`src/rtl/trap_pkg.sv`:
```
// Shared definitions for the trapezoidal shaper.
//   LAT          : input-accept to out_valid latency in cycles
//   trap_state_e : control FSM states (run, drain pipeline, clear datapath)
//   acc_width()  : signed accumulator width that cannot wrap for legal k, l, M
//   sat_to()     : clip a signed value into a signed w-bit range
package trap_pkg;

   localparam int unsigned LAT = 4;

   typedef enum logic [1:0] {
      StRun,
      StDrain,
      StClear
   } trap_state_e;

   function automatic int unsigned acc_width(input int unsigned adc_w,
                                             input int unsigned m_w,
                                             input int unsigned max_depth);
      return adc_w + m_w + 2 * int'($clog2(max_depth)) + 4;
   endfunction

   // Result stays 64 bits wide; the caller takes the low w bits, and compares
   // the result with the input to detect clipping.
   function automatic logic signed [63:0] sat_to(input logic signed [63:0] v,
                                                 input int unsigned       w);
      logic signed [63:0] hi;
      logic signed [63:0] lo;
      hi = (64'sd1 <<< (w - 1)) - 64'sd1;
      lo = -hi - 64'sd1;
      if (v > hi) begin
         return hi;
      end else if (v < lo) begin
         return lo;
      end
      return v;
   endfunction

endpackage

```
`src/rtl/trap_peak_hold.sv`:
```
// Peak-hold tracker on the shaped output stream.
// Tracks the maximum of data_i while it is above PEAK_THR; on the first valid
// sample at or below PEAK_THR after at least one above it, pulses peak_valid_o
// for one cycle with peak_data_o holding that maximum, then re-arms.
// Ports:
//   clk, reset    : clock, synchronous active-low reset
//   clear_i       : synchronous clear of the tracker
//   valid_i       : data_i qualifier
//   data_i        : signed shaped sample
//   peak_valid_o  : one-cycle peak strobe
//   peak_data_o   : peak value of the last completed pulse
module trap_peak_hold #(
   parameter int unsigned             OUT_W    = 16,
   parameter logic signed [OUT_W-1:0] PEAK_THR = '0
) (
   input  logic                    clk,
   input  logic                    reset,
   input  logic                    clear_i,
   input  logic                    valid_i,
   input  logic signed [OUT_W-1:0] data_i,
   output logic                    peak_valid_o,
   output logic signed [OUT_W-1:0] peak_data_o
);

   logic                    armed_q, armed_d;
   logic signed [OUT_W-1:0] max_q, max_d;
   logic                    pv_q, pv_d;
   logic signed [OUT_W-1:0] pd_q, pd_d;

   always_comb begin
      armed_d = armed_q;
      max_d   = max_q;
      pv_d    = 1'b0;
      pd_d    = pd_q;
      if (clear_i) begin
         armed_d = 1'b0;
         max_d   = '0;
         pd_d    = '0;
      end else if (valid_i) begin
         if (data_i > PEAK_THR) begin
            armed_d = 1'b1;
            // First sample above threshold starts a fresh maximum.
            if (!armed_q || data_i > max_q) begin
               max_d = data_i;
            end
         end else if (armed_q) begin
            pv_d    = 1'b1;
            pd_d    = max_q;
            armed_d = 1'b0;
         end
      end
   end

   always_ff @(posedge clk) begin
      if (!reset) begin
         armed_q <= 1'b0;
         max_q   <= '0;
         pv_q    <= 1'b0;
         pd_q    <= '0;
      end else begin
         armed_q <= armed_d;
         max_q   <= max_d;
         pv_q    <= pv_d;
         pd_q    <= pd_d;
      end
   end

   assign peak_valid_o = pv_q;
   assign peak_data_o  = pd_q;

endmodule

```
`src/rtl/trap_shaper_cfg.sv`:
```
// Runtime-configurable trapezoidal shaper with pole-zero correction.
//   d = x[n] - x[n-k] - x[n-l] + x[n-k-l];  p += d;  r = p + M*d;  s += r;
//   y = sat(s >>> SHIFT)
// New k, l, M are loaded through a drain/clear handshake: a legal request
// stalls input, lets in-flight samples finish, clears the datapath and then
// switches to the new configuration.
// Optional feature: define TRAP_PEAK_HOLD_EN to enable the peak-hold tracker;
// otherwise peak_valid_o / peak_data_o are tied to zero.
// Ports:
//   clk, reset             : clock, synchronous active-low reset
//   in_valid_i/in_ready_o  : sample handshake, in_data_i unsigned ADC sample
//   cfg_load_i, cfg_k_i, cfg_l_i, cfg_m_i : configuration request
//   cfg_err_o              : one-cycle pulse on a rejected request
//   out_valid_o, out_data_o, out_sat_o    : shaped output and clip flag
//   peak_valid_o, peak_data_o             : peak-hold result
module trap_shaper_cfg
   import trap_pkg::*;
#(
   parameter int unsigned             ADC_W     = 12,
   parameter int unsigned             OUT_W     = 16,
   parameter int unsigned             MAX_DEPTH = 64,
   parameter int unsigned             M_W       = 8,
   parameter int unsigned             SHIFT     = 7,
   parameter int unsigned             K_DEF     = 2,
   parameter int unsigned             L_DEF     = 4,
   parameter int unsigned             M_DEF     = 0,
   parameter logic signed [OUT_W-1:0] PEAK_THR  = '0,
   localparam int unsigned            CFG_W     = $clog2(MAX_DEPTH + 1)
) (
   input  logic                    clk,
   input  logic                    reset,
   input  logic                    in_valid_i,
   output logic                    in_ready_o,
   input  logic [ADC_W-1:0]        in_data_i,
   input  logic                    cfg_load_i,
   input  logic [CFG_W-1:0]        cfg_k_i,
   input  logic [CFG_W-1:0]        cfg_l_i,
   input  logic [M_W-1:0]          cfg_m_i,
   output logic                    cfg_err_o,
   output logic                    out_valid_o,
   output logic signed [OUT_W-1:0] out_data_o,
   output logic                    out_sat_o,
   output logic                    peak_valid_o,
   output logic signed [OUT_W-1:0] peak_data_o
);

   localparam int unsigned ACC_W = acc_width(ADC_W, M_W, MAX_DEPTH);
   localparam int unsigned IDX_W = $clog2(MAX_DEPTH);

   typedef logic signed [ACC_W-1:0] acc_t;

   // Control
   trap_state_e      state_q, state_d;
   logic [CFG_W-1:0] k_q, l_q, ks_q, ls_q;
   logic [M_W-1:0]   m_q, ms_q;
   logic             err_q, err_d;
   logic             shadow_load, legal, accept, clear;

   // Datapath
   logic [ADC_W-1:0]        line_q [MAX_DEPTH];
   logic                    v1_q, v2_q, v3_q, v4_q;
   acc_t                    d1_q, p_q, md_q, r_q, s_q;
   logic signed [OUT_W-1:0] y_q;
   logic                    sat_q;

   logic [IDX_W-1:0]   k_idx, l_idx, kl_idx;
   acc_t               x_new, x_k, x_l, x_kl, d_new, m_ext, s_sum, s_shr;
   logic signed [63:0] s_wide, y_wide;

   assign in_ready_o = (state_q == StRun);
   assign accept     = in_valid_i & in_ready_o;
   assign clear      = (state_q == StClear);
   assign legal      = (cfg_k_i != '0) && (cfg_k_i <= cfg_l_i) &&
                       (({1'b0, cfg_k_i} + {1'b0, cfg_l_i}) <= (CFG_W + 1)'(MAX_DEPTH));

   // ---------------------------------------------------------------- FSM
   always_comb begin
      state_d     = state_q;
      shadow_load = 1'b0;
      err_d       = 1'b0;
      unique case (state_q)
         StRun: begin
            if (cfg_load_i) begin
               if (legal) begin
                  shadow_load = 1'b1;
                  state_d     = StDrain;
               end else begin
                  err_d = 1'b1;
               end
            end
         end
         // Input is stalled, so stages 1-3 empty within LAT-1 cycles; the
         // sample in the output register has already been presented.
         StDrain: begin
            if (!(v1_q || v2_q || v3_q)) begin
               state_d = StClear;
            end
         end
         StClear: state_d = StRun;
         default: state_d = StRun;
      endcase
   end

   always_ff @(posedge clk) begin
      if (!reset) begin
         state_q <= StRun;
         err_q   <= 1'b0;
         k_q     <= CFG_W'(K_DEF);
         l_q     <= CFG_W'(L_DEF);
         m_q     <= M_W'(M_DEF);
         ks_q    <= CFG_W'(K_DEF);
         ls_q    <= CFG_W'(L_DEF);
         ms_q    <= M_W'(M_DEF);
      end else begin
         state_q <= state_d;
         err_q   <= err_d;
         if (shadow_load) begin
            ks_q <= cfg_k_i;
            ls_q <= cfg_l_i;
            ms_q <= cfg_m_i;
         end
         if (clear) begin
            k_q <= ks_q;
            l_q <= ls_q;
            m_q <= ms_q;
         end
      end
   end

   // ------------------------------------------------------- arithmetic
   // line_q[i] holds x[n-1-i], so the tap for x[n-j] is line_q[j-1].
   // Legal k, l keep every index below MAX_DEPTH.
   assign k_idx  = IDX_W'(k_q - CFG_W'(1));
   assign l_idx  = IDX_W'(l_q - CFG_W'(1));
   assign kl_idx = IDX_W'(k_q + l_q - CFG_W'(1));

   assign x_new = $signed({{(ACC_W - ADC_W){1'b0}}, in_data_i});
   assign x_k   = $signed({{(ACC_W - ADC_W){1'b0}}, line_q[k_idx]});
   assign x_l   = $signed({{(ACC_W - ADC_W){1'b0}}, line_q[l_idx]});
   assign x_kl  = $signed({{(ACC_W - ADC_W){1'b0}}, line_q[kl_idx]});
   assign d_new = x_new - x_k - x_l + x_kl;

   assign m_ext  = $signed({{(ACC_W - M_W){1'b0}}, m_q});
   assign s_sum  = s_q + r_q;
   assign s_shr  = s_sum >>> SHIFT;
   assign s_wide = 64'(s_shr);
   assign y_wide = sat_to(s_wide, OUT_W);

   // Stage 1: d. Stage 2: p and M*d from the same d. Stage 3: r. Stage 4: s, y.
   always_ff @(posedge clk) begin
      if (!reset || clear) begin
         for (int i = 0; i < int'(MAX_DEPTH); i++) begin
            line_q[i] <= '0;
         end
         v1_q  <= 1'b0;
         v2_q  <= 1'b0;
         v3_q  <= 1'b0;
         v4_q  <= 1'b0;
         d1_q  <= '0;
         p_q   <= '0;
         md_q  <= '0;
         r_q   <= '0;
         s_q   <= '0;
         y_q   <= '0;
         sat_q <= 1'b0;
      end else begin
         if (accept) begin
            line_q[0] <= in_data_i;
            for (int i = 1; i < int'(MAX_DEPTH); i++) begin
               line_q[i] <= line_q[i-1];
            end
            d1_q <= d_new;
         end
         v1_q <= accept;
         v2_q <= v1_q;
         v3_q <= v2_q;
         v4_q <= v3_q;
         if (v1_q) begin
            p_q  <= p_q + d1_q;
            md_q <= d1_q * m_ext;
         end
         if (v2_q) begin
            r_q <= p_q + md_q;
         end
         if (v3_q) begin
            s_q   <= s_sum;
            y_q   <= y_wide[OUT_W-1:0];
            sat_q <= (y_wide != s_wide);
         end
      end
   end

   assign cfg_err_o   = err_q;
   assign out_valid_o = v4_q;
   assign out_data_o  = y_q;
   assign out_sat_o   = sat_q;

`ifdef TRAP_PEAK_HOLD_EN
   trap_peak_hold #(
      .OUT_W    (OUT_W),
      .PEAK_THR (PEAK_THR)
   ) u_peak_hold (
      .clk          (clk),
      .reset        (reset),
      .clear_i      (clear),
      .valid_i      (v4_q),
      .data_i       (y_q),
      .peak_valid_o (peak_valid_o),
      .peak_data_o  (peak_data_o)
   );
`else
   logic unused_peak_thr;
   assign unused_peak_thr = ^PEAK_THR;
   assign peak_valid_o    = 1'b0;
   assign peak_data_o     = '0;
`endif

endmodule

```
`config.mk`:
```
export PLATFORM = asap7
export DESIGN_NAME = trap_shaper_cfg
export DESIGN_NICKNAME = d
export VERILOG_FILES = /design/src/rtl/trap_pkg.sv /design/src/rtl/trap_peak_hold.sv /design/src/rtl/trap_shaper_cfg.sv
export SDC_FILE = /design/constraint.sdc
export NUM_CORES = 2
export LEC_CHECK = 0
export BUFFER_PORTS_ARGS = -buffer_cell BUFx2_ASAP7_75t_R
export CORE_MARGIN = 1
export CORE_UTILIZATION = 42
export CORNER = BC
export DETAILED_ROUTE_END_ITERATION = 8
export PLACE_DENSITY = 0.69
export SLEW_MARGIN = 30
export SYNTH_ARGS = -nofsm -noshare
export SYNTH_HDL_FRONTEND = slang
export SYNTH_SLANG_ARGS = --single-unit
```
`constraint.sdc`:
```
# times in ps, capacitances in fF
create_clock -name clk -period 863 [get_ports clk]
set_input_delay 172.6 -clock clk [delete_from_list [all_inputs] [get_ports clk]]
set_output_delay 172.6 -clock clk [all_outputs]
set_load 5 [all_outputs]
```
After elaboration in Yosys (flattened, before gate mapping)

Memory sizes are Yosys's and may differ from the RTL's.
Cells that the tools add are included.

Output and inout port bits: 37
Logic and storage cells: 199
Memories: 1
Bits in writable memories: 768
Flip-flop bits (word level): 244

Multipliers: 1
Muxes and demuxes: 82
Reduce and logical (&&, ||, !) cells: 10
Bitwise operators: 65
Equal/unequal tests: 6
Add/subtract/negate cells: 11
Magnitude comparators: 4

Memories:

| memory | words | width | read ports | clocked after memory_dff | wr ports | line                  | RTL |
|---|---|---|---|---|---|---|---|
| line_q | 64    | 12    | 66         | 0                        | 64       | trap_shaper_cfg.sv:60 | `logic [ADC_W-1:0] line_q [MAX_DEPTH];` |

Operators by type and width:

| operator             | count |
|---|---|
| $mux 12              | 64 |
| $mux 64              | 3 |
| $add 36x36->36       | 3 |
| $ne 64x29->1         | 1 |
| $or 1x1->1           | 64 |
| $mul 36x9->36        | 1 |
| $gt 29x16->1 const B | 1 |
| $lt 29x16->1 const B | 1 |
| $sub 6x1->6 const B  | 3 |
| $add 14x13->15       | 1 |
| $sub 13x13->14       | 1 |
| $sub 12x12->13       | 1 |
| $mux 1               | 11 |
| $add 7x7->8          | 1 |
| $le 8x7->1 const B   | 1 |
| $le 7x7->1           | 1 |
| $reduce_bool 7->1    | 1 |
| $add 6x6->6          | 1 |
| $mux 2               | 3 |
| $reduce_and 3->1     | 2 |
| $ne 2x1->1 const B   | 2 |
| $pmux 2 s2           | 1 |
| $logic_or 1x1->1     | 3 |
| $eq 2x1->1 const B   | 1 |
| 6 further kinds      | 7 |

Depth between registers and ports, before layout

Word-level depth: 6
Depth in mapped cells: 36
Mapped depth without buffers: 27

Least setup slack after synthesis

Ideal clock, no wire load.

Path kind: register to register
From: register l_q[1]
To: register d1_q[12]
Setup time: 13.0 ps
Stages on the path, launching flop included: 36
Arrival: 774.7 ps
Slack: 75.3 ps
Data required time: 850.0 ps
Cells stage by stage: DFFHQNx1 -> BUFx2 -> BUFx2 -> BUFx2 -> BUFx2 -> BUFx2 -> BUFx2 -> BUFx2 -> AND2x2 -> FAx1 -> INVx1 -> FAx1 -> INVx1 -> BUFx2 -> BUFx2 -> BUFx2 -> BUFx2 -> OA211x2 -> NOR2x1 -> AOI211x1 -> AOI21x1 -> FAx1 -> FAx1 -> INVx1 -> MAJx2 -> AO221x1 -> AO22x1 -> MAJx2 -> MAJx2 -> MAJx2 -> AOI21x1 -> MAJx2 -> MAJx2 -> XNOR2x2 -> XNOR2x2 -> OAI22x1

Cells in the longest elaborated chain, start to end: 4
Elaborated cells between the ends (all ways): 6
Classes of those cells: add/sub (5); memory (1)

Ends and longest elaborated chain:

| what                                                   | line                                           | RTL |
|---|---|---|
| start, declared                                        | trap_shaper_cfg.sv:54                          | `logic [CFG_W-1:0] k_q, l_q, ks_q, ls_q;` |
| start signal, assigned                                 | trap_shaper_cfg.sv:109                         | `l_q <= CFG_W'(L_DEF);` |
| start signal, assigned                                 | trap_shaper_cfg.sv:124                         | `l_q <= ls_q;` |
| $sub 6x1->6 / $add 6x6->6 (equally long branches)      | trap_shaper_cfg.sv:134, trap_shaper_cfg.sv:135 |  |
| $mem_v2 64x12 *                                        | --                                             |  |
| $sub 13x13->14 / $mem_v2 64x12 (equally long branches) | --                                             |  |
| $add 14x13->15 *                                       | trap_shaper_cfg.sv:141                         | `assign d_new = x_new - x_k - x_l + x_kl;` |
| end signal, assigned                                   | trap_shaper_cfg.sv:172                         | `d1_q <= d_new;` |
| end, declared                                          | trap_shaper_cfg.sv:62                          | `acc_t d1_q, p_q, md_q, r_q, s_q;` |

Every way passes the cells marked *; elsewhere a longest branch is shown, timed or not.
A chain may end at the register's enable or synchronous reset.

Worst setup path after layout

From: register k_q[0]
To: register d1_q[12]

Cells in the longest elaborated chain, start to end: 5
Elaborated cells between the ends (all ways): 7
Classes of those cells: add/sub (6); memory (1)

Ends and longest elaborated chain:

| what                   | line                   | RTL |
|---|---|---|
| start, declared        | trap_shaper_cfg.sv:54  |  |
| start signal, assigned | trap_shaper_cfg.sv:108 | `k_q <= CFG_W'(K_DEF);` |
| start signal, assigned | trap_shaper_cfg.sv:123 | `k_q <= ks_q;` |
| $sub 6x1->6            | trap_shaper_cfg.sv:133 | `assign k_idx = IDX_W'(k_q - CFG_W'(1));` |
| $mem_v2 64x12 *        | --                     |  |
| $sub 12x12->13         | trap_shaper_cfg.sv:141 |  |
| $sub 13x13->14         | trap_shaper_cfg.sv:141 |  |
| $add 14x13->15 *       | trap_shaper_cfg.sv:141 |  |

Marked as above.

==> flow_summary.ini <==
[run_status]
status = finished, final reports clean

[finish]
seqCellArea_sq_um = 286
antenna_cells = 0
multi_input_area_sq_um = 652
area_growth_pct = 0.586
fin_nets = 7661
drive_gt1_frac = 0.355
fillers = 11085

[worst_setup_path]
r2r_end = d1_q[12]
worst-path-max-fanout = 77
timing.critical_path.required_ps = 932
path_class = reg -> reg
arrival_ps = 881
r2r_start = k_q[0]
cp-end-kind = flop
start_kind = flop
r2r_cells = 24
r2r_slack_ps = 51

[placed_design]
hpwl_um = 18200
dp_slack_ps = 87.5
place_congestion = 0.602
portBuffers = 57

[sta]
fin_setup_tns_ps = 0
max_freq_ghz = 1.23
finalSetupViolations = 0
worst_pin_slew_ps = 265
fin_ws_ps = 50.6
hold_viol = 0
fin_crit_ps = 812
rsz0062_at_grt = false
period_share = 0.941
slew_headroom = 0.170
finClkSkew_ps = 11.2
drv_slew = 0

[global_routing]
grt_first_pass_wirelength_um = 42700
grt_usage = 0.128
overflow = 0
grt_max_degree = 115
grt_pass1_vias = 69424

[synth]
synth_most_common_cell = DFFHQNx1
ys_types = 49
postSynthCellCount = 8061
synth_area_leaders = DFFHQNx1, OAI22x1, AND2x2, OA211x2, AO21x1
synth-seq-cells = 981
synth_top_area_frac = 0.280
syn_area_sq_um = 1020
yosysSeqAreaShare = 0.280
yosysTopAreaCell = DFFHQNx1
synthArstFlopShare = 0
ys.flop_type = DFFHQNx1
synth.avg_cell_area_sq_um = 0.127
yosysWarnings = 1
synth_commonest_cells = DFFHQNx1, BUFx2, AND2x2

[detailed_routing]
drt_first_iter_violations = 2806
drtAntennaViolNets = 0
routed-wl-m3_um = 14000
dr_total_vias = 80748
via_per_inst = 10.1
drt-m2-wl_um = 9490
drc_errors = 0
wl_um = 29700
wl_per_cell_um = 3.71
firstDrtPassIters = 5
dr_wl_m4_um = 5100

[cts]
postCtsResizedCells = 0
hold_buffers = 0
clk_pin_slew_ps = 16
cts_inserted_buffers = 55
post-cts-setup-buffer-count = 0
clockBufferDepth = 3
cts_num_sinks = 981
tritoncts = done
root_buffer = BUFx16f
htree_num_levels = 2
clock_latency_ps = 85

[min_path]
min_to = line_q[48][9]
min_path_type = reg -> reg
hold_start = line_q[47][9]
hold_path_depth = 1

[floorplan]
pin_count = 75
core_area_sq_um = 2420
die_area_sq_um = 2640
start_util = 0.422
die_x_um = 51.4
std_cell_rows = 182
die_h_um = 51.4

[power_and_ir_drop]
peakVddDrop_mv = 2.53
leakage_nw = 737
powerDensity_nw_per_um2 = 4040

[run]
max_cap_viol_count = 0
## worst max path at each step
stage,start,endpoint,slack [ps],cells after the start
3_5_place_dp,k_q[1],d1_q[12],87,25
4_1_cts,k_q[1],d1_q[12],78,25
3_3_place_gp,l_q[1],d1_q[11],93,25
6_report,k_q[0],d1_q[12],51,24
5_1_grt,k_q[0],d1_q[12],44,24
2_1_floorplan,l_q[1],d1_q[12],75,35
## worst max-delay path: stages (launching register included)
cell,delay (ps)
DFFHQNx3,70
BUFx6f,32
AND2x4,60
XNOR2x2,60
AND4x1,33
OA33x2,21
NAND2x1,7
AO33x2,38
FAx1,26
INVx1,15
OA31x2,19
OA31x2,19
XNOR2x2,23
FAx1,67
OA22x2,32
AO22x1,23
MAJx2,23
MAJx2,23
MAJx2,21
AOI21x1,13
MAJx2,20
MAJx2,20
XNOR2x2,22
XNOR2x2,25
OAI22x1,10
## logic make-up after synthesis
kind of cell	share of synthesized area
xor+xnor	0.0489
buf+inv	0.0832
fa+ha+maj	0.0371
compound gates	0.360
flops	0.280
other cells	0.0000427
simple gates	0.191
## metal layers
layer / GRT usage / up-vias / part of all wire
M7: 0 / - / 0
M6: 0 / 2 / 0.0011
M5: 0.0273 / 30 / 0.035
M4: 0.0541 / 903 / 0.17
M3: 0.257 / 7675 / 0.47
M2: 0.287 / 44242 / 0.32
M1: - / 27896 / -
## cell type report
| cell class | count | share of cell area |
|---|---|---|
| flip-flops and latches | 981 | 0.278 |
| well taps | 456 | 0.0129 |
| clock inverters | 32 | 0.00500 |
| multi-input cells | 5718 | 0.634 |
| clock buffers | 70 | 0.0255 |
| inverters | 517 | 0.0221 |
| tie cells | 17 | 0.000722 |
| repair buffers | 222 | 0.0219 |
## cells in the final DEF (no fill, tap or decap), drive strengths merged, types with 15 or more instances in the layout
cell / instances
AO221: 184
XOR2: 119
DFFHQN: 981
AOI21: 99
OAI22: 722
AND3: 175
AND4: 39
OA22: 85
AO32: 117
AND2: 766
OAI21: 69
TIELO: 17
XNOR2: 193
BUF: 292
NOR2: 191
AO21: 690
NAND2: 465
AOI211: 49
AO22: 19
OR4: 28
INV: 540
FA: 111
MAJ: 117
AOI221: 15
OA211: 556
OA222: 126
OA21: 195
OR2: 137
OR3: 370
## through the flow
step,hold slack [ps],power [mW],cells,cell area (sq um),util
3_3_place_gp,35.1,2.56,7905,996,0.411
6_report,31.4,4.16,8013,1030,0.425
4_1_cts,28.7,4.15,8007,1030,0.424
2_1_floorplan,34.5,2.50,8077,1020,-
3_5_place_dp,35.4,2.57,7905,996,0.411
5_1_grt,29.7,4.23,8013,1030,0.425
## registers in the layout, indices dropped and copies added, names as in the netlist
signal and flops:
ms_q 8, ls_q 6, md_q 28, l_q 6, out_sat_o 1, v2_q 1
ks_q 6, line_q 768, r_q 36, p_q 36, v3_q 1, out_valid_o 1
out_data_o 15, cfg_err_o 1, v1_q 1, d1_q 14, k_q 6, state_q 2
m_q 8, s_q 36
## power breakdown
group / switching (mW) / leakage [nW] / internal (mW)
clock network: 0.695 / 29.7 / 0.943
logic: 0.359 / 545 / 0.312
registers: 0.0931 / 162 / 1.76
total: 1.15 / 737 / 3.01
No activity file was read; power rests on OpenSTA's default activity.
